===== config.mk =====
export PLATFORM = asap7
export DESIGN_NAME = oam_dma_ctrl
export DESIGN_NICKNAME = d
export VERILOG_FILES = /design/src/rtl/oam_dma_ctrl.sv
export SDC_FILE = /design/constraint.sdc
export NUM_CORES = 1
export LEC_CHECK = 0
export ABC_AREA = 1
export BUFFER_PORTS_ARGS = -buffer_cell BUFx4_ASAP7_75t_R
export CELL_PAD_IN_SITES_DETAIL_PLACEMENT = 0
export CELL_PAD_IN_SITES_GLOBAL_PLACEMENT = 1
export CORE_MARGIN = 2
export CORE_UTILIZATION = 30
export CORNER = TC
export DETAILED_ROUTE_END_ITERATION = 6
export PLACE_DENSITY = 0.65
export SLEW_MARGIN = 20
export SYNTH_ARGS = -nofsm -noshare
export SYNTH_HDL_FRONTEND = slang
export SYNTH_SLANG_ARGS = --single-unit

===== constraint.sdc =====
# times in ps, capacitances in fF
create_clock -name clk -period 505 [get_ports clk]
set_input_delay 75.75 -clock clk [delete_from_list [all_inputs] [get_ports clk]]
set_output_delay 75.75 -clock clk [all_outputs]
set_load 1 [all_outputs]

===== src/rtl/oam_dma_ctrl.sv =====
// oam_dma_ctrl: sprite DMA sequencer. A CPU write to DMA_REG_ADDR latches a
// source page. The block then stalls the CPU and copies 256 bytes from
// {page,00}..{page,FF} into PPU OAM, starting at the current OAMADDR.
//
// Ports:
//   clk, reset    system clock; synchronous active-high reset
//   cpu_ce        CPU-cycle strobe; all state advances only when it is high
//   cpu_addr      CPU bus address (trigger decode only)
//   cpu_WE        CPU bus write enable (trigger decode only)
//   cpu_data_in   CPU write data; source page on trigger
//   oam_base      live PPU OAMADDR; destination of byte 0
//   wram_data     WRAM read data for dma_addr
//   cpu_stall     CPU hold request (busy)
//   oam_dma       busy flag for the WRAM mapper; same as cpu_stall
//   dma_rd        DMA owns the WRAM read bus (READ state)
//   dma_addr      WRAM read address {page, idx}
//   oam_WE        one-clk OAM write strobe
//   oam_addr      oam_base + idx, wrapping at 256
//   oam_data      byte captured during READ
module oam_dma_ctrl #(
  parameter logic [15:0] DMA_REG_ADDR = 16'h4014,
  parameter int unsigned XFER_LEN     = 256
) (
  input  logic        clk,
  input  logic        reset,
  input  logic        cpu_ce,
  input  logic [15:0] cpu_addr,
  input  logic        cpu_WE,
  input  logic [7:0]  cpu_data_in,
  input  logic [7:0]  oam_base,
  input  logic [7:0]  wram_data,
  output logic        cpu_stall,
  output logic        oam_dma,
  output logic        dma_rd,
  output logic [15:0] dma_addr,
  output logic        oam_WE,
  output logic [7:0]  oam_addr,
  output logic [7:0]  oam_data
);

  localparam logic [7:0] LAST_IDX = 8'(XFER_LEN - 1);

  typedef enum logic [2:0] {
    IDLE,
    HALT,
    ALIGN,
    READ,
    WRITE
  } state_t;

  state_t      state;
  logic        par;
  logic [7:0]  page;
  logic [7:0]  idx;
  logic [7:0]  data_q;
  logic        trigger;

  assign trigger = cpu_WE && (cpu_addr == DMA_REG_ADDR);

  // dma_addr is a register that already holds the next READ address while
  // HALT/ALIGN/WRITE is in progress, so a RAM with one clk of read latency
  // has its data ready even when READ lasts a single clk.
  always_ff @(posedge clk) begin
    if (reset) begin
      state    <= IDLE;
      par      <= 1'b0;
      page     <= '0;
      idx      <= '0;
      data_q   <= '0;
      dma_addr <= '0;
    end else if (cpu_ce) begin
      par <= ~par;
      unique case (state)
        IDLE: begin
          if (trigger) begin
            page     <= cpu_data_in;
            idx      <= '0;
            dma_addr <= {cpu_data_in, 8'h00};
            state    <= HALT;
          end
        end
        // par=1 here means the next CPU cycle has par=0, i.e. a get cycle.
        HALT:  state <= par ? READ : ALIGN;
        ALIGN: state <= READ;
        READ: begin
          data_q   <= wram_data;
          dma_addr <= {page, idx + 8'd1};
          state    <= WRITE;
        end
        WRITE: begin
          idx   <= idx + 8'd1;
          state <= (idx == LAST_IDX) ? IDLE : READ;
        end
        default: state <= IDLE;
      endcase
    end
  end

  assign cpu_stall = (state != IDLE);
  assign oam_dma   = cpu_stall;
  assign dma_rd    = (state == READ);
  // Gated by reset so a write strobe cannot slip out on the clk that aborts.
  assign oam_WE    = (state == WRITE) && cpu_ce && !reset;
  assign oam_addr  = oam_base + idx;
  assign oam_data  = data_q;

endmodule


### Word level (Yosys, flattened, before mapping)

Index checks and enable logic that the tools add are counted.

| word-level totals | value |
|---|---|
| output and inout port bits | 36 |
| bits in registers | 44 |
| logic and storage cells | 37 |
| input bits | 44 |

| cells by class | value |
|---|---|
| add/sub/neg operators | 2 |
| equal/unequal tests | 7 |
| bitwise gates (word level) | 1 |
| reductions and logical operators | 13 |
| multiplexer cells | 8 |

Operators by type and width:

| kind | number |
|---|---|
| case mux 16 bit (2 select lines) | 1 |
| == test 16 x 15 -> 1 bit (second input constant) | 1 |
| two-way mux 16 bit | 1 |
| case mux 8 bit (2 select lines) | 1 |
| case mux 3 bit (5 select lines) | 1 |
| AND reduction 3 bit | 3 |
| adder 8 x 1 -> 8 bit (second input constant) | 1 |
| adder 8 bit | 1 |
| == test 8 bit (second input constant) | 1 |
| two-way mux 8 bit | 1 |
| == test 3 x 2 -> 1 bit (second input constant) | 2 |
| AND reduction 2 bit | 2 |
| nonzero test 2 bit | 2 |
| == test 3 x 1 -> 1 bit (second input constant) | 1 |
| == test 3 bit (second input constant) | 1 |
| logical AND 1 bit | 3 |
| logical NOT 3 bit | 1 |
| two-way mux 3 bit | 1 |
| nonzero test 3 bit | 1 |
| two-way mux 2 bit | 1 |
| inequality test 2 bit (second input constant) | 1 |
| logical NOT 1 bit | 1 |
| two-way mux 1 bit | 1 |
| inverter 1 bit | 1 |

### Longest topological paths before layout

Gate-level depths: netlist (run 1).

| depth | value |
|---|---|
| depth in word-level cells | 4 |
| depth in mapped cells | 9 |
| mapped depth without buffers | 9 |

### Worst setup path after synthesis (run 1)

Ideal clock, no wire load.

| timing path | value |
|---|---|
| path type | reg-to-output |
| start | register idx[0] |
| end | output oam_addr[6] |
| path buffers | 1 |
| path slack | 192.3 ps |
| stages on the path, launching flop included | 8 |
| arrival time | 237.0 ps |
| required time | 429.2 ps |
| cell sequence | DFFHQNx1 > BUFx2 > INVx1 > NAND2x1 > FAx1 > AND4x1 > OAI21x1 > XOR2x2 |

| between the ends | value |
|---|---|
| cells in the longest elaborated chain, start to end | 1 |

RTL lines:

| item | line | source |
|---|---|---|
| start: declaration | 54 | `logic [7:0] idx;` |
| start signal: assignment | 91 | `idx <= idx + 8'd1;` |
| adder 8 bit | 104 | `assign oam_addr = oam_base + idx;` |
| end: declaration | 37 | `output logic [7:0] oam_addr,` |

No other way between the ends.

### Final worst setup path (run 1)

Same ends and word-level chain as after synthesis.

==> results of run 1 <==
## layout make-up
class / count / area [um2] / area share, %
Tap cell: 86 / 2.51 / 4.78
Clock inverter: 2 / 0.146 / 0.278
Timing Repair Buffer: 81 / 8.24 / 15.7
Clock buffer: 5 / 0.510 / 0.972
Sequential cell: 44 / 12.8 / 24.4
Inverter: 70 / 3.11 / 5.91
Multi-Input combinational cell: 235 / 25.2 / 47.9
## cells in the final DEF, fill, tap and decap left out
cell type,count
INVx3_ASAP7_75t_R,2
DFFHQNx1_ASAP7_75t_R,44
OAI21x1_ASAP7_75t_R,25
OR2x2_ASAP7_75t_R,2
NOR2x2_ASAP7_75t_R,2
AND2x4_ASAP7_75t_R,1
NOR3x2_ASAP7_75t_R,1
XNOR2x2_ASAP7_75t_R,5
BUFx3_ASAP7_75t_R,2
NAND2x2_ASAP7_75t_R,1
AOI211x1_ASAP7_75t_R,1
AND2x2_ASAP7_75t_R,7
AND4x1_ASAP7_75t_R,1
OR3x1_ASAP7_75t_R,11
AOI21x1_ASAP7_75t_R,25
XOR2x2_ASAP7_75t_R,9
BUFx4_ASAP7_75t_R,84
INVx1_ASAP7_75t_R,69
OA21x2_ASAP7_75t_R,54
MAJx2_ASAP7_75t_R,1
AND3x1_ASAP7_75t_R,14
INVx4_ASAP7_75t_R,1
NAND2x1_ASAP7_75t_R,30
NOR2x1_ASAP7_75t_R,25
NAND3x1_ASAP7_75t_R,3
NOR3x1_ASAP7_75t_R,6
FAx1_ASAP7_75t_R,1
AO21x1_ASAP7_75t_R,10
## Yosys cell counts
cell type             count
BUFx3_ASAP7_75t_R         4
INVx1_ASAP7_75t_R        69
NOR2x1_ASAP7_75t_R       25
OA21x2_ASAP7_75t_R       54
NOR3x2_ASAP7_75t_R        1
XOR2x2_ASAP7_75t_R        9
AND3x1_ASAP7_75t_R       14
NOR3x1_ASAP7_75t_R        6
NAND2x1_ASAP7_75t_R      30
AND2x4_ASAP7_75t_R        1
AOI211x1_ASAP7_75t_R      1
BUFx6f_ASAP7_75t_R        1
NAND2x2_ASAP7_75t_R       1
OR3x1_ASAP7_75t_R        11
AOI21x1_ASAP7_75t_R      25
AND4x1_ASAP7_75t_R        1
INVx4_ASAP7_75t_R         1
NOR2x2_ASAP7_75t_R        2
DFFHQNx1_ASAP7_75t_R     44
OAI21x1_ASAP7_75t_R      25
FAx1_ASAP7_75t_R          1
XNOR2x2_ASAP7_75t_R       5
NAND3x1_ASAP7_75t_R       3
AND2x2_ASAP7_75t_R        7
MAJx2_ASAP7_75t_R         1
AO21x1_ASAP7_75t_R       10
BUFx2_ASAP7_75t_R        12
OR2x2_ASAP7_75t_R         2
## cells by family (layout without fill, tap and decap cells)
group | Yosys count | after routing | share of synthesized area (%)
AO/OA/AOI/OAI | 115 | 115 | 29.2
AND/OR/NAND/NOR | 104 | 104 | 24.0
flip-flops | 44 | 44 | 30.2
XOR/XNOR | 14 | 14 | 5.28
buffers and inverters | 87 | 158 | 10.5
adder cells (fa/ha/maj) | 2 | 2 | 0.789
## layer usage
layer  track usage, %  share of wire, %  up-vias
M1                  -                 -     1302
M7                  0                 0        -
M6                  0                 0        0
M2               9.88                40     1587
M4               2.09               7.7       57
M5               1.75               6.2        0
M3               8.94                46      131
## registers in the layout, indices dropped and copies added (netlist names)
register,flops
oam_data,8
par,1
idx,8
dma_addr,16
page,8
state,3
## metrics by stage
step	hold WS, ps	instances	setup slack, ps
finish	57.4	523	80.1
CTS	59.5	523	76.1
global route	57.6	523	65.0
floorplan	60.7	366	192
detailed placement	63.8	516	99.9
global placement	63.9	516	106
## power breakdown
group          internal (uW)  total (uW)  switching (uW)
Sequential               103         103           0.265
Clock                   19.7        53.8            34.1
Combinational           14.5        25.5            11.0
Total                    137         182            45.4
## final timing paths
| check | cells after the start | start | endpoint | slack (ps) |
|---|---|---|---|---|
| max | 7 | idx[0] | oam_addr[6] | 80 |
| min reg2reg | 3 | dma_addr[15] | dma_addr[15] | 63 |
| min | 2 | reset | idx[3] | 57 |
| max reg2reg | 7 | state[0] | dma_addr[15] | 110 |
## critical path: stages (launching register included)
cell and delay (ps):
DFFHQNx1_ASAP7_75t_R 78, INVx1_ASAP7_75t_R 35, NAND2x1_ASAP7_75t_R 25, FAx1_ASAP7_75t_R 41
AND4x1_ASAP7_75t_R 44, OAI21x1_ASAP7_75t_R 12, XOR2x2_ASAP7_75t_R 33, BUFx4_ASAP7_75t_R 23
==> results_dict.tcl, run 1 <==
set metrics [dict create \
    maxCapViolations 0 \
    gp_congestion 0.523 \
    slew_headroom_pct 43.8 \
    leakage_uw 0.0516 \
    hold_viol_final 0 \
    globalRouteTotalUtil_pct 4.64 \
    fp.coreArea_um2 137 \
    detailed_place.area_um2 51.9 \
    post_drt_wl_per_cell_um 1.84 \
    grt_max_degree 25 \
    cts-buffers-inserted 5 \
    m4WireLength_um 74 \
    tritoncts_clock_tree "done" \
    cts_hold_buffers 0 \
    layout_worst_path_cycle_share_pct 84.1 \
    layout.filler_cells 753 \
    run_status "completed" \
    finalWirelength_um 961 \
    timing.final.crit_period_ps 425 \
    drt-initial-drc-count 63 \
    syn_avg_cell_area_um2 0.116 \
    htree_num_levels 2 \
    routed_via_count_divided_by_cell_count 5.88 \
    cp.arrival_ps 349 \
    antenna-diode-count 0 \
    die_x_um 15.9 \
    worst_setup_path_start_kind "flip-flop" \
    synthToLayoutAreaGrowth_pct 23.6 \
    detailed_place_hpwl_um 779 \
    ys_warn_count 1 \
    dieArea_um2 253 \
    rows 43 \
    routedLengthm2_um 381 \
    setup_repair_after_global_routing_missed_its_margin "false" \
    post_synth_inst_count 366 \
    fp.dieH_um 15.9 \
    synth-seq-cells 44 \
    count_of_buffers_inserted_at_the_top_level_ports 79 \
    floorplan.initialDensity_pct 30.9 \
    grt_pass1_vias 2914 \
    clock_net_sink_count 44 \
    fin_clk_skew_ps 2.94 \
    drt_pre_antenna_iters 4 \
    maxSlewViolCount 0 \
    synth_top_area_share_pct 30.2 \
    final_util_pct 38.3 \
    cts-root-to-sink-buffers 2 \
    syn_area_um2 42.5 \
    post_detailed_route_count_of_antenna_violating_nets 0 \
    pin_count 80 \
    ir_drop_uv 1160 \
    design_power_total_uw 182 \
    grt_overflow 0 \
    synth.yosys.seq_area_share_pct 30.2 \
    postSynthNetCount 411 \
    worstSetupEndpointType "primary output" \
    route.detailed.drc 0 \
    tightest_slew_ps 180 \
    setup_total_negative_slack_ps 0 \
    postCtsResizedCells 0 \
    post-cts-setup-buffer-count 0 \
    synth_largest_area_cell "DFFHQNx1_ASAP7_75t_R" \
    critPathMaxFanout 6 \
    cts.reportedPaths.clkPinSlew_ps 25 \
    setup_viol_count_final 0 \
    critical_path_required_ps 429 \
    ctsRootBufferMaster "BUFx4_ASAP7_75t_R" \
    type_of_the_most_critical_hold_path "input pin to flip-flop" \
    design_area_um2 52.5 \
    grt_first_pass_wirelength_mm 1.50 \
    worst_skew_pair.late_latency_ps 57 \
    timing_worst_setup_path_type "flip-flop to primary output" \
    via_total_after_detailed_routing 3077 \
    synth_area_leaders "DFFHQNx1_ASAP7_75t_R 30%, OA21x2_ASAP7_75t_R 13%, INVx1_ASAP7_75t_R 7.1%, AOI21x1_ASAP7_75t_R 6.9%, OAI21x1_ASAP7_75t_R 6.9%" \
    num-nets-final 482 \
    route.m3.wl_um 444 \
    yosysUniqueCellTypes 28 \
    achievable-frequency_mhz 2350 \
    power.density_cell_area_nw_per_um2 3470 \
    drive_above_1_share_pct 39.4 \
]
No activity file was read; power rests on OpenSTA's default activity.
==> run 2: changes to the inputs <==
PLACE_DENSITY = 0.67   (was 0.65)
clock period = 390 ps   (was 505 ps; I/O delays follow)
==> run 2 against run 1 <==
Net effect: clock power up 74%; critical path depth up 1; die area unchanged; setup slack worse by 63 ps; utilization up 0.52 points; power up 43%; combinational power up 30%.
==> results_dict.tcl, run 2 (synthesis results as in run 1) <==
set metrics [dict create \
    die_x_um 15.9 \
    routedLengthm2_um 377 \
    dpl_worst_slack_ps 68.0 \
    route.detailed.drc 0 \
    drt-initial-drc-count 41 \
    route.m3.wl_um 430 \
    design_power_total_uw 260 \
    final_common_cell "BUFx4_ASAP7_75t_R" \
    post-cts-setup-buffer-count 0 \
    largest_register_ff_count 16 \
    critical_path_required_ps 332 \
    grt_overflow 0 \
    setup_viol_count_final 0 \
    cts-buffers-inserted 5 \
    routed_via_count_divided_by_cell_count 5.90 \
    largest-register "dma_addr" \
    worst_skew_pair.late_latency_ps 58 \
    num-nets-final 485 \
    cts.reportedPaths.clkPinSlew_ps 25 \
    biggest_cell_delay_along_the_critical_path_ps 64 \
    ir_drop_uv 1730 \
    finalWirelength_um 947 \
    timing.final.crit_period_ps 373 \
    layout_common_cells "84 x BUFx4_ASAP7_75t_R, 68 x INVx1_ASAP7_75t_R, 54 x OA21x2_ASAP7_75t_R, 44 x DFFHQNx1_ASAP7_75t_R, 30 x NAND2x1_ASAP7_75t_R" \
    final_critical_path_setup_slack_ps 17.4 \
    gp_congestion 0.521 \
    maxSlewViolCount 0 \
    cts_hold_buffers 0 \
    htree_num_levels 2 \
    detailed_place.area_um2 52.2 \
    cts-root-to-sink-buffers 2 \
    synthToLayoutAreaGrowth_pct 25.3 \
    drive_above_1_share_pct 40.1 \
    tritoncts_clock_tree "done" \
    pin_count 80 \
    crit_top_cell "AO21x1_ASAP7_75t_R" \
    count_of_buffers_inserted_at_the_top_level_ports 79 \
    fp.dieH_um 15.9 \
    setup_repair_after_global_routing_missed_its_margin "false" \
    worstSetupEndpointType "primary output" \
    fin_clk_skew_ps 3.69 \
    final_util_pct 38.8 \
    post_drt_wl_per_cell_um 1.80 \
    worst_setup_path_start_kind "flip-flop" \
    detailed_place_hpwl_um 755 \
    rows 43 \
    reg_to_reg_startpoint "state[1]" \
    critical_path.reg2reg.endpoint "dma_addr[4]" \
    cp.arrival_ps 314 \
    maxCapViolations 0 \
    rr_worst_depth 6 \
    hold_viol_final 0 \
    layout_worst_path_cycle_share_pct 95.5 \
    achievable-frequency_mhz 2680 \
    via_total_after_detailed_routing 3111 \
    clock_net_sink_count 44 \
    antenna-diode-count 0 \
    globalRouteTotalUtil_pct 4.64 \
    floorplan.initialDensity_pct 30.9 \
    m4WireLength_um 77 \
    drt_pre_antenna_iters 4 \
    type_of_the_most_critical_hold_path "input pin to flip-flop" \
    ctsRootBufferMaster "BUFx4_ASAP7_75t_R" \
    worstPathCellList "INVx2 > NAND2x1 > INVx1 > AO21x1 > AO21x1 > AO21x1 > XOR2x2 > BUFx4" \
    grt_first_pass_wirelength_mm 1.52 \
    post_detailed_route_count_of_antenna_violating_nets 0 \
    run_status "completed" \
    design_area_um2 53.2 \
    top_layer_used "M5" \
    critPathMaxFanout 6 \
    power.density_cell_area_nw_per_um2 4880 \
    r2r_setup_slack_ps 74 \
    fp.coreArea_um2 137 \
    dieArea_um2 253 \
    tightest_slew_ps 178 \
    worst_hold_startpoint "reset" \
    slew_headroom_pct 44.3 \
    timing_worst_setup_path_type "flip-flop to primary output" \
    leakage_uw 0.0531 \
    grt_pass1_vias 3087 \
    cp_slowest_cell "DFFHQNx1_ASAP7_75t_R" \
    worstSetupEndpoint "oam_addr[7]" \
    setup_total_negative_slack_ps 0 \
    grt_max_degree 27 \
    worstSetupStartpoint "idx[3]" \
]
[run 2: cell types whose count changed in the layout (fill, tap and decap cells not counted), sizes merged]
cell,previous run,this run
BUF,86,92
INV,72,70
[run 2: cell type report]
cell class                 count  area, um2
fill                         698       84.1
multi-input combinational    235       25.2
sequential                    44       12.8
timing repair buffer          84       8.56
inverter                      70       3.12
tap                           86       2.51
clock buffer                   8       1.04
[run 2: worst min-delay path by stage]
stage | end | slack (ps) | cells past startpoint
2_1_floorplan | par | 61 | 1
3_3_place_gp | par | 63 | 1
3_5_place_dp | dma_addr[9] | 63 | 3
4_1_cts | idx[2] | 41 | 2
5_1_grt | oam_data[0] | 41 | 3
6_report | idx[1] | 42 | 2
[run 2: layer usage]
metal  up-vias  global-route usage (%)
M7           -                       0
M2        1619                    10.0
M3         131                    8.94
M4          52                    2.01
M1        1309                       -
M5           0                    1.70
M6           0                       0
[run 2: what timing repair did]
item	in CTS	in global routing
gates resized for setup	0	1
endpoints found under the setup margin	0	2
hold endpoints to repair	0	0
[run 2: worst max-delay path: cells and delay by family, from the launching register on]
kind,cells,cell delay [ps]
XOR/XNOR,1,32
flip-flops,1,64
AO/OA/AOI/OAI,3,71
AND/OR/NAND/NOR,1,25
buffers and inverters,3,64
[run 2: through the flow]
stage / hold WS, ps / instances
final: 41.6 / 527
after global routing: 41.3 / 527
after CTS: 41.3 / 527
after detailed placement: 63.4 / 519
after global placement: 63.2 / 519
after floorplan: 60.7 / 366
[run 2: where the power goes]
group          leakage, uW  total [uW]  internal (uW)  switching (uW)
Combinational       0.0421        33.2           18.7            14.5
Sequential         0.00962         133            133           0.337
Clock              0.00135        93.4           49.3            44.1
Total               0.0531         260            201            58.9
